$ cat config.mk
export PLATFORM = ihp-sg13g2
export DESIGN_NAME = rr_mux_arbiter
export DESIGN_NICKNAME = d
export VERILOG_FILES = /design/src/rtl/rr_arb_defs.sv /design/src/rtl/mux4_sel.sv /design/src/rtl/rr_mux_arbiter.sv
export SDC_FILE = /design/constraint.sdc
export NUM_CORES = 1
export LEC_CHECK = 0
export BUFFER_PORTS_ARGS = -buffer_cell sg13g2_buf_2
export CAP_MARGIN = 30
export CORE_AREA = 20 20 83 86
export CTS_BUF_LIST = sg13g2_buf_8
export DETAILED_ROUTE_END_ITERATION = 8
export DIE_AREA = 0 0 103 106
export GPL_TIMING_DRIVEN = 0
export PLACE_DENSITY = 0.63
export RECOVER_POWER = 25
export SLEW_MARGIN = 20
export SYNTH_ARGS = -nofsm -noshare
export SYNTH_HDL_FRONTEND = slang
export SYNTH_SLANG_ARGS = --single-unit
$ cat constraint.sdc
create_clock -name clk -period 1.5 [get_ports clk]
set_input_delay 0.225 -clock clk [delete_from_list [all_inputs] [get_ports clk]]
set_output_delay 0.225 -clock clk [all_outputs]
set_load 0.005 [all_outputs]
$ cat src/rtl/rr_arb_defs.sv
// Shared definitions for the round-robin mux arbiter: FSM encodings, requester
// count, select width and a one-hot decode helper.
package rr_arb_defs;

   localparam int NREQ = 4;
   localparam int SELW = 2;

   typedef enum logic {
      ST_IDLE  = 1'b0,
      ST_GRANT = 1'b1
   } state_t;

   function automatic logic [NREQ-1:0] sel_onehot(input logic [SELW-1:0] sel);
      return {{(NREQ-1){1'b0}}, 1'b1} << sel;
   endfunction

endpackage

$ cat src/rtl/mux4_sel.sv
// DW-wide 4:1 select mux; purely combinational, gating is left to the caller.
module mux4_sel #(
   parameter int DW = 1
) (
   input  logic [DW-1:0] i0,
   input  logic [DW-1:0] i1,
   input  logic [DW-1:0] i2,
   input  logic [DW-1:0] i3,
   input  logic [1:0]    s,
   output logic [DW-1:0] y
);

   // Route the selected input to y.
   always_comb begin
      y = i3;
      case (s)
         2'd0:    y = i0;
         2'd1:    y = i1;
         2'd2:    y = i2;
         default: y = i3;
      endcase
   end

endmodule

$ cat src/rtl/rr_mux_arbiter.sv
// Round-robin arbiter owning a shared 4:1 mux select. Define ARB_HOLD_LIMIT_EN to
// force rotation after MAX_HOLD consecutive grant cycles when others are waiting.
module rr_mux_arbiter
   import rr_arb_defs::*;
#(
   parameter int DW       = 1,
   parameter int MAX_HOLD = 4
) (
   input  logic          clk,
   input  logic          rst,
   input  logic [3:0]    req,
   input  logic [DW-1:0] i0,
   input  logic [DW-1:0] i1,
   input  logic [DW-1:0] i2,
   input  logic [DW-1:0] i3,
   output logic [3:0]    gnt,
   output logic [1:0]    s,
   output logic          valid,
   output logic [DW-1:0] out
);

   if (MAX_HOLD < 1) begin : g_bad_hold
      $error("MAX_HOLD must be at least 1");
   end

   state_t            state_r, state_n;
   logic [NREQ-1:0]   gnt_r, gnt_n;
   logic [SELW-1:0]   s_r, s_n;
   logic              valid_r, valid_n;
   logic [SELW-1:0]   ptr_r, ptr_n;
   logic [SELW-1:0]   start_s;
   logic [SELW:0]     win_s;
   logic              release_s;
   logic              timeout_s;
   logic [DW-1:0]     mux_y_s;

`ifdef ARB_HOLD_LIMIT_EN
   localparam int HW = (MAX_HOLD > 1) ? $clog2(MAX_HOLD) : 1;
   localparam logic [HW-1:0] HOLD_LAST = HW'(MAX_HOLD - 1);
   logic [HW-1:0] hold_cnt_r, hold_cnt_n;
`endif

   // Circular first-set search from start; returns {found, index}.
   function automatic logic [SELW:0] rr_search(input logic [NREQ-1:0] r,
                                               input logic [SELW-1:0] start);
      logic [SELW:0]   res;
      logic [SELW-1:0] idx;
      res = {(SELW+1){1'b0}};
      // Scan farthest-first so the nearest set bit to start is the last write.
      for (int k = NREQ - 1; k >= 0; k--) begin
         idx = start + SELW'(k);
         if (r[idx]) begin
            res = {1'b1, idx};
         end
      end
      return res;
   endfunction

   // Search origin: ptr while idle, one past the owner when releasing from GRANT.
   always_comb begin
      start_s = ptr_r;
      if (state_r == ST_GRANT) begin
         start_s = s_r + 2'd1;
      end else begin
         start_s = ptr_r;
      end
   end

   assign win_s = rr_search(req, start_s);

   // Forced-rotation condition for a long-held grant.
   always_comb begin
      timeout_s = 1'b0;
`ifdef ARB_HOLD_LIMIT_EN
      if ((hold_cnt_r == HOLD_LAST) && ((req & ~gnt_r) != 4'b0000)) begin
         timeout_s = 1'b1;
      end else begin
         timeout_s = 1'b0;
      end
`endif
   end

   assign release_s = (state_r == ST_GRANT) && (!req[s_r] || timeout_s);

   // Next-state and next-output logic of the arbitration FSM.
   always_comb begin
      state_n = state_r;
      gnt_n   = gnt_r;
      s_n     = s_r;
      valid_n = valid_r;
      ptr_n   = ptr_r;
`ifdef ARB_HOLD_LIMIT_EN
      hold_cnt_n = hold_cnt_r;
`endif
      case (state_r)
         ST_IDLE: begin
            if (win_s[SELW]) begin
               state_n = ST_GRANT;
               gnt_n   = sel_onehot(win_s[SELW-1:0]);
               s_n     = win_s[SELW-1:0];
               valid_n = 1'b1;
`ifdef ARB_HOLD_LIMIT_EN
               hold_cnt_n = {HW{1'b0}};
`endif
            end else begin
               state_n = ST_IDLE;
            end
         end
         ST_GRANT: begin
            if (release_s) begin
               // Release and re-arbitrate in the same edge: no idle bubble.
               ptr_n = start_s;
               if (win_s[SELW]) begin
                  state_n = ST_GRANT;
                  gnt_n   = sel_onehot(win_s[SELW-1:0]);
                  s_n     = win_s[SELW-1:0];
                  valid_n = 1'b1;
`ifdef ARB_HOLD_LIMIT_EN
                  hold_cnt_n = {HW{1'b0}};
`endif
               end else begin
                  state_n = ST_IDLE;
                  gnt_n   = 4'b0000;
                  valid_n = 1'b0;
               end
            end else begin
`ifdef ARB_HOLD_LIMIT_EN
               hold_cnt_n = (hold_cnt_r == HOLD_LAST) ? {HW{1'b0}} : hold_cnt_r + HW'(1);
`endif
               state_n = ST_GRANT;
            end
         end
         default: begin
            state_n = ST_IDLE;
            gnt_n   = 4'b0000;
            valid_n = 1'b0;
         end
      endcase
   end

   // State and output registers with synchronous reset.
   always_ff @(posedge clk) begin
      if (rst) begin
         state_r <= ST_IDLE;
         gnt_r   <= 4'b0000;
         s_r     <= 2'd0;
         valid_r <= 1'b0;
         ptr_r   <= 2'd0;
`ifdef ARB_HOLD_LIMIT_EN
         hold_cnt_r <= {HW{1'b0}};
`endif
      end else begin
         state_r <= state_n;
         gnt_r   <= gnt_n;
         s_r     <= s_n;
         valid_r <= valid_n;
         ptr_r   <= ptr_n;
`ifdef ARB_HOLD_LIMIT_EN
         hold_cnt_r <= hold_cnt_n;
`endif
      end
   end

   mux4_sel #(.DW(DW)) u_mux (
      .i0 (i0),
      .i1 (i1),
      .i2 (i2),
      .i3 (i3),
      .s  (s_r),
      .y  (mux_y_s)
   );

   assign gnt   = gnt_r;
   assign s     = s_r;
   assign valid = valid_r;
   assign out   = valid_r ? mux_y_s : {DW{1'b0}};

endmodule

==> flow_summary_export.csv, run 1 <==
group,metric,value,unit
outcome,status,"complete, no violations",
detailed_routing,drc,0,
grt,track_usage,3.46,%
clock_network,holdBufCountCts,0,
sta,drv_fanout,0,
yosys,synth_top_area_share,36.1,%
detailed_routing,top_layer,"Metal4",
detailed_routing,wl,2460,microns
placed_design,io_buffer_count,16,
worst_setup_path,path_max_fanout,8,
worst_setup_path,r2r_cells,7,
worst_setup_path,arrival,1.24,ns
sta,setup_viol,0,
worst_setup_path,cp.required,1.49,ns
yosys,yosysMostFrequentCell,"dfrbpq_1",
finish,design_area,0.00165,sq mm
pwr,vdd.ir_drop.worst,2400,uV
sta,hold_viol,0,
die,pin_count,18,
die,die_x,103,microns
worst_hold_path,min_path_cells,2,
sta,clock_skew,0.000972,ns
yosys,yosysWarningCount,1,
grt,gr-total-overflow,0,
finish,drive_gt1_share,22.8,%
yosys,synth.distinct_cells,31,
yosys,ys_ff_latch,10,
yosys,synth_commonest_cells,"dfrbpq_1, nand2_1, nor2_1, o21ai_1",
clock_network,cts.path.max_buffers,2,
detailed_routing,ant_nets,0,
clock_network,clkLatencyLatePin,0.12,ns
die,nWellTaps,0,
placed_design,placed_cell_area,0.00159,sq mm
die,core.rowCount,16,
grt,grt_pass1_vias,695,
detailed_routing,metal4WireLength,115,microns
die,core,0.00377,sq mm
finish,nets,126,
sta,rsz0062_at_grt,"false",
worst_setup_path,rr_endpoint,"gnt[2]",
detailed_routing,metal3WireLength,976,microns
die,die_h,106,microns
clock_network,cts_made_buffers,3,
grt,grt_pass1_wl,4100,microns
clock_network,clkTransAtPathRegs,0.02,ns
detailed_routing,drtIter0Drc,34,
detailed_routing,via_per_inst,5.75,
die,die-area,0.0109,sq mm
detailed_routing,wl_per_cell,21.6,microns
clock_network,ctsRootBufferMaster,"buf_8",
pwr,p_leak,140,nW
grt,grt_antenna_before_repair,0,
placed_design,dp_hpwl,2010,microns
worst_setup_path,rrSetupSlack,0.25,ns
run,max_cap_viol_count,0,
sta,max-slew-margin-rel,92.3,%
yosys,synthCells,83,
sta,fmax,802,MHz
die,start_util,36.0,%
pwr,total_power,0.000780,W
yosys,synth_top_area_cell,"dfrbpq_1",
clock_network,cts_resized,0,
sta,finalCritPeriodShare,83.1,%
yosys,avgSynthCellArea,16.4,sq um
clock_network,h-tree-depth,1,
worst_hold_path,min_path_type,"primary input to flip-flop",
worst_setup_path,startpoint_type,"flip-flop",
detailed_routing,metal2_length,1370,microns
sta,holdWs,0.214,ns
worst_hold_path,hold_start,"rst",
detailed_routing,vias,656,
grt,grt_max_degree,9,
sta,worst_pin_slew,0.193,ns
yosys,yosysSeqAreaShare,36.1,%
finish,area_growth,21.8,%
yosys,netlist_area,0.00136,sq mm
sta,tns,0,ns
clock_network,cts_tree,"done",
sta,drv_slew,0,
worst_setup_path,worst_setup_path_end_kind,"flip-flop",
finish,antenna_cells,0,
worst_hold_path,hold_end,"s[0]",
sta,post-route-min-period,1.25,ns
detailed_routing,first_pass_iters,4,
yosys,ys.flop_type,"dfrbpq_1",
clock_network,clock-sinks,10,
yosys,synthTopCellsByArea,"dfrbpq_1, mux4_1, nand3b_1",
placed_design,place.gp.congestion,0.486,
worst_setup_path,crit_type,"flip-flop to flip-flop",
clock_network,postCtsSetupBuffers,0,
pwr,p_per_area,472,mW/mm^2
worst_setup_path,r2r-start,"state_r",
[layout by cell type, fill, tap and decap left out, drive strengths merged]
cell / n
and4: 1
nor2b: 2
a21oi: 4
or3: 2
nand3b: 5
nand2b: 4
tiehi: 10
mux4: 2
nor4: 1
nand2: 8
xnor2: 1
inv: 5
a221oi: 2
xor2: 1
nand4: 1
buf: 26
and2: 4
o21ai: 6
mux2: 3
a22oi: 1
or2: 1
nor2: 8
a21o: 4
dfrbpq: 10
nand3: 2
[through the flow]
step,worst slack (ns),util (%),std cells
detailed placement,0.251,42.1,111
global route,0.151,43.8,114
global placement,0.373,41.5,108
floorplan,0.464,-,92
CTS,0.237,44.0,114
finish,0.253,43.8,114
[kinds of logic (layout without fill, tap and decap cells)]
logic type	count (synthesis)	count (layout)	share of synthesized area (%)
and+or+nand+nor	39	39	28.2
AOI/OAI and AO/OA	17	17	13.4
DFF	10	10	36.1
buffers and inverters	9	31	9.89
muxes	5	5	9.76
xor gates and xnor gates	2	2	2.14
other	1	10	0.535
[routing by layer]
layer | track usage (%) | up-vias
Metal1 | - | 353
Metal2 | 9.93 | 287
Metal3 | 4.71 | 16
Metal4 | 0 | 0
Metal5 | 0 | -
[final cells by class]
type | instances | area [sq um]
Multi-Input combinational cell | 63 | 726
Fill cell | 240 | 2120
Inverter | 5 | 27.2
Tie cell | 10 | 72.6
Sequential cell | 10 | 490
Timing Repair Buffer | 19 | 160
Clock buffer | 3 | 70.8
Buffer | 4 | 107
[worst max-delay path: stages (launching register included)]
cell and delay, ns:
dfrbpq_1 0.22, buf_4 0.12, buf_1 0.16, nand2b_1 0.11, o21ai_1 0.08, or3_1 0.18, a21o_1 0.15, o21ai_1 0.10
[worst max path at each step]
stage / start / end / slack (ns) / cells after the start
2_1_floorplan: s[1] / gnt[2] / 0.46 / 6
3_3_place_gp: s[1] / gnt[2] / 0.37 / 6
3_5_place_dp: state_r / gnt[2] / 0.25 / 7
4_1_cts: state_r / gnt[2] / 0.24 / 7
5_1_grt: state_r / gnt[2] / 0.15 / 7
6_report: state_r / gnt[2] / 0.25 / 7
[flip-flops by register name (all words and copies together), names as in the netlist]
name / count
gnt: 4
valid: 1
ptr_r: 2
state_r: 1
s: 2
[report_power, final]
part           switching (W)  internal (W)
clock network      0.0000619      0.000147
logic              0.0000730     0.0000925
registers          0.0000129      0.000393
No activity file was read; power rests on OpenSTA's default activity.
==> inputs of run 2 (changes only) <==
clock period = 1.2 ns   (was 1.5 ns; I/O delays follow)
==> flow_summary_export.csv, run 2 (synthesis results as in run 1) <==
group,metric,value,unit
grt,grt_max_degree,9,
worst_setup_path,path_max_fanout,8,
clock_network,cts.path.max_buffers,2,
finish,antenna_cells,0,
worst_setup_path,cp_cell_sequence,"buf_4 -> buf_8 -> nand3b_1 -> mux2_1 -> and4_2 -> or2_2 -> o21ai_1",
finish,drive_gt1_share,26.1,%
clock_network,ctsRootBufferMaster,"buf_8",
pwr,p_leak,138,nW
detailed_routing,via_per_inst,5.77,
sta,worst_pin_slew,0.191,ns
sta,clock_skew,0.000975,ns
worst_setup_path,rrSetupSlack,0.09,ns
finish,layout.cells.non_filler,115,
detailed_routing,wl_per_cell,21.6,microns
die,pin_count,18,
worst_setup_path,crit_family,"simple AND/OR/NAND/NOR gates",
finish,final_common_cell,"buf_2",
grt,grt_antenna_before_repair,0,
sta,drv_slew,0,
worst_setup_path,r2r_cells,7,
detailed_routing,drc,0,
finish,nFillCells,239,
worst_setup_path,worst_setup_path_end_kind,"flip-flop",
clock_network,clkLatencyLatePin,0.12,ns
detailed_routing,first_pass_iters,4,
die,die-area,0.0109,sq mm
die,die_x,103,microns
sta,max-slew-margin-rel,92.4,%
placed_design,place.gp.congestion,0.486,
worst_setup_path,cp.required,1.19,ns
die,nWellTaps,0,
worst_setup_path,crit_buf_inv,2,
worst_setup_path,arrival,1.10,ns
sta,drv_fanout,0,
die,die_h,106,microns
die,start_util,36.0,%
run,max_cap_viol_count,0,
die,core,0.00377,sq mm
clock_network,clock-sinks,10,
grt,grt_pass1_wl,4080,microns
worst_setup_path,crit_type,"flip-flop to flip-flop",
finish,final_core_util,44.6,%
clock_network,cts_made_buffers,3,
worst_hold_path,min_path_type,"primary input to flip-flop",
sta,setup_viol,0,
grt,track_usage,3.44,%
worst_hold_path,hold_end,"s[0]",
detailed_routing,vias,664,
detailed_routing,wl,2480,microns
finish,seq_area,494,sq um
sta,rsz0062_at_grt,"false",
placed_design,dp_hpwl,2010,microns
sta,post-route-min-period,1.11,ns
finish,multi_input_area,729,sq um
worst_setup_path,slowest_delay,0.20,ns
detailed_routing,drtIter0Drc,26,
worst_setup_path,rr_endpoint,"gnt[2]",
pwr,p_per_area,585,mW/mm^2
placed_design,dp.cells,111,
finish,largest_reg_flops,4,
sta,fmax,903,MHz
die,core.rowCount,16,
worst_setup_path,startpoint_type,"flip-flop",
finish,nets,127,
finish,area_growth,24.1,%
placed_design,io_buffer_count,16,
sta,hold_viol,0,
worst_setup_path,crit_slowest_cell,"dfrbpq_2",
worst_setup_path,r2r-start,"state_r",
clock_network,h-tree-depth,1,
worst_hold_path,min_path_cells,2,
grt,gr-total-overflow,0,
clock_network,holdBufCountCts,0,
worst_hold_path,hold_start,"rst",
sta,finalCritPeriodShare,92.3,%
outcome,status,"complete, no violations",
clock_network,cts_tree,"done",
detailed_routing,ant_nets,0,
grt,grt_pass1_vias,690,
pwr,vdd.ir_drop.worst,3000,uV
clock_network,clkTransAtPathRegs,0.02,ns
finish,layout_common_cells,"buf_2, tiehi, dfrbpq_1",
[run 2: cell count changes in the layout (fill, tap and decap cells not counted)]
cell      change
dfrbpq_2      +2
nor2_2        +1
buf_8         +1
dfrbpq_1      -2
nor2_1        -1
[run 2: how the worst max path moves through the flow]
stage               startpoint     end  slack, ns  depth (start not counted)
CTS                    state_r  gnt[2]       0.04                          7
global placement          s[1]  gnt[2]       0.07                          6
global route              s[0]  gnt[2]       0.03                          6
finish                 state_r  gnt[2]       0.09                          7
floorplan                 s[1]  gnt[2]       0.16                          6
detailed placement     state_r  gnt[2]      -0.05                          7
[run 2: stage by stage]
stage | setup slack [ns] | TNS (ns) | cell area, sq um | power [W] | hold WS, ns
detailed placement | -0.0494 | -0.0591 | 1590 | 0.000721 | 0.276
CTS | 0.0354 | 0 | 1660 | 0.000986 | 0.166
finish | 0.0927 | 0 | 1680 | 0.000985 | 0.168
floorplan | 0.164 | 0 | 1420 | 0.000658 | 0.270
global placement | 0.0725 | 0 | 1570 | 0.000715 | 0.273
global route | 0.0268 | 0 | 1680 | 0.00103 | 0.173
[run 2: layout make-up]
type	instances	area share, %
Multi-Input combinational cell	63	43.3
Clock buffer	3	4.20
Sequential cell	10	29.3
Timing Repair Buffer	20	10.9
Tie cell	10	4.31
Inverter	5	1.62
Buffer	4	6.36
[run 2: report_power, final]
part / total, W / switching (W) / internal, W
clock network: 0.000261 / 0.0000774 / 0.000184
registers: 0.000509 / 0.0000165 / 0.000493
logic: 0.000215 / 0.0000936 / 0.000121
[run 2: worst reg2reg max path: cells and delay by family (launching register included)]
| kind | cells | stage delay (ns) |
|---|---|---|
| AO/OA/AOI/OAI | 1 | 0.08 |
| buffers and inverters | 2 | 0.19 |
| flip-flops | 1 | 0.20 |
| multiplexers | 1 | 0.14 |
| AND/OR/NAND/NOR | 3 | 0.35 |
[run 2: repair_timing]
item                                    CTS  global route
pin swaps                                 0             3
resized for setup                         2             4
cloned                                    0             0
setup buffers                             0             1
endpoints found under the setup margin    2             4
[run 2: routing by layer]
metal,wire [microns],global-route usage [%]
Metal3,982,4.71
Metal2,1440,9.84
Metal5,0,0
Metal4,62,0
==> inputs of run 3 (changes only) <==
ABC_AREA = 1   (was default)
PLACE_DENSITY = 0.65   (was 0.63)
==> flow_summary_export.csv, run 3 <==
group,metric,value,unit
outcome,status,"finished with violations",
outcome,violations,"setup timing",
placed_design,io_buffer_count,17,
die,die_h,106,microns
pwr,p_per_area,1140,mW/mm^2
clock_network,ctsRootBufferMaster,"buf_8",
sta,rsz0062_at_grt,"true",
grt,grt-busiest-layer,"Metal2",
worst_setup_path,cp_cell_sequence,"buf_8 -> inv_1 -> nand2_1 -> nand2_2 -> inv_2 -> nand2_1 -> nand2_1 -> nand3_1 -> nand2_2 -> nand2_2 -> nand2_2 -> buf_2 -> nand3_1 -> nand2_1 -> nor2b_2",
clock_network,clkTransAtPathRegs,0.03,ns
detailed_routing,drc,0,
sta,holdWs,0.216,ns
yosys,synth_commonest_cells,"nand2_1, nand2_2, nand3_1, inv_1, nor2_1",
clock_network,clock-sinks,10,
die,pin_count,18,
pwr,vdd.ir_drop.worst,15400,uV
pwr,p_leak,118,nW
finish,area_growth,38.2,%
finish,nets,187,
worst_setup_path,cp.required,1.21,ns
finish,layout_common_cells,"nand2_2, buf_1, nand2_1",
sta,layout_setup_ws,-0.201,ns
grt,metal3_usage,4.81,%
die,die_x,103,microns
yosys,synth.distinct_cells,19,
sta,fmax,714,MHz
detailed_routing,drtIter0Drc,54,
run,max_cap_viol_count,0,
worst_setup_path,crit_type,"flip-flop to flip-flop",
yosys,synthTopCellsByArea,"dfrbpq_1, nand2_2, nand2_1",
finish,layout.cells.non_filler,176,
grt,grt_antenna_before_repair,0,
grt,grt_use_metal4,0.368,%
yosys,ys_ff_latch,10,
die,core,0.00377,sq mm
finish,multi_input_area,873,sq um
clock_network,h-tree-depth,1,
detailed_routing,via_per_inst,5.06,
sta,setup_viol,7,
sta,clock_skew,0.000336,ns
die,die-area,0.0109,sq mm
grt,track_usage,4.13,%
detailed_routing,vias,891,
yosys,synth_top_area_cell,"dfrbpq_1",
grt,grt_use_metal2,12.6,%
grt,gr-total-overflow,0,
placed_design,placed_cell_area,0.00168,sq mm
finish,final_common_cell,"nand2_2",
detailed_routing,wl_per_cell,17.7,microns
placed_design,place.gp.congestion,0.458,
clock_network,holdBufCountCts,0,
finish,largest_reg_flops,4,
sta,drv_fanout,0,
yosys,ys.flop_type,"dfrbpq_1",
clock_network,cts_tree,"done",
worst_setup_path,path_max_fanout,5,
sta,finalCritPeriodShare,117,%
grt,grt_max_degree,9,
sta,worst_pin_slew,0.215,ns
sta,drv_slew,0,
clock_network,clkLatencyLatePin,0.12,ns
sta,post-route-min-period,1.40,ns
die,nWellTaps,0,
sta,max-slew-margin-rel,91.4,%
yosys,synth_top_area_share,33.8,%
grt,grt_pass1_vias,836,
die,start_util,38.4,%
finish,seq_area,495,sq um
yosys,yosysMostFrequentCell,"nand2_1",
placed_design,pre_cts_ws,-0.299,ns
die,core.rowCount,16,
finish,design_area,0.00200,sq mm
yosys,netlist_area,0.00145,sq mm
clock_network,cts_made_buffers,3,
detailed_routing,ant_nets,0,
detailed_routing,wl,3120,microns
clock_network,cts.path.max_buffers,2,
finish,antenna_cells,0,
yosys,synthCells,123,
finish,nFillCells,246,
yosys,avgSynthCellArea,11.8,sq um
worst_setup_path,worst_setup_path_end_kind,"flip-flop",
worst_setup_path,slowest_delay,0.22,ns
placed_design,dp_hpwl,2270,microns
finish,drive_gt1_share,35.8,%
placed_design,dp.cells,151,
sta,hold_viol,0,
yosys,yosysSeqAreaShare,33.8,%
sta,tns,-0.968,ns
yosys,yosysWarningCount,1,
worst_setup_path,crit_slowest_cell,"dfrbpq_2",
worst_hold_path,min_path_type,"primary input to flip-flop",
worst_setup_path,arrival,1.41,ns
detailed_routing,first_pass_iters,4,
worst_setup_path,startpoint_type,"flip-flop",
grt,grt_pass1_wl,5020,microns
==> run 3: changes by cell type after synthesis, sizes merged, moves of 4 or more <==
cell,previous run,this run
and2,4,0
buf,4,0
inv,5,19
nand2,8,39
nand3,2,15
nand3b,5,1
nor2,8,17
==> run 3: through the flow <==
stage | total power [W] | util, %
after floorplan | 0.00141 | -
after global placement | 0.00164 | 44.2
after detailed placement | 0.00167 | 44.6
after CTS | 0.00212 | 50.6
after global routing | 0.00247 | 53.0
final | 0.00227 | 53.0
==> run 3: worst max-delay path, delay by kind of cell (launching register included) <==
kind          cells  cell delay (ns)
simple gates     11             0.78
buf+inv           4             0.27
flops             1             0.22
==> run 3: timing repair <==
item / 4_1_cts / 5_1_grt
resized for setup: 8 / 11
setup buffers: 13 / 9
endpoints found under the setup margin: 10 / 10
pin swaps: 10 / 9
==> run 3: path summary, 6_finish.rpt <==
kind / start / to / slack (ns) / cells after the start
min reg2reg: ptr_r[0] / ptr_r[0] / 0.31 / 2
max: state_r / gnt[2] / -0.20 / 15
max reg2reg: state_r / gnt[2] / -0.20 / 15
min: rst / s[1] / 0.22 / 2
==> run 3: cell type report <==
| cell class | instances | share of cell area [%] |
|---|---|---|
| clock inverter | 1 | 0.272 |
| sequential | 10 | 24.8 |
| timing repair buffer | 40 | 18.4 |
| tie | 10 | 3.63 |
| clock buffer | 3 | 3.54 |
| inverter | 19 | 5.80 |
| multi-input combinational | 93 | 43.6 |
==> run 3: power by group <==
part | internal, W | switching [W] | total [W]
combinational | 0.000607 | 0.000721 | 0.00133
sequential | 0.000619 | 0.0000554 | 0.000674
clock | 0.000186 | 0.0000839 | 0.000270
total | 0.00141 | 0.000861 | 0.00227
==> run 3: cells by family (layout without fill, tap and decap cells) <==
family	Yosys count	count (layout)	share of synthesized area, %
and+or+nand+nor	79	79	48.0
buffers and inverters	19	63	8.02
other	1	10	0.501
AOI/OAI and AO/OA	14	14	9.64
DFF	10	10	33.8
==> run 3: metal layers <==
layer	up-vias	part of all wire, %	wire length, microns
Metal2	364	63	1950
Metal4	0	6.6	206
Metal5	-	0	0
Metal1	489	-	-
Metal3	38	31	960
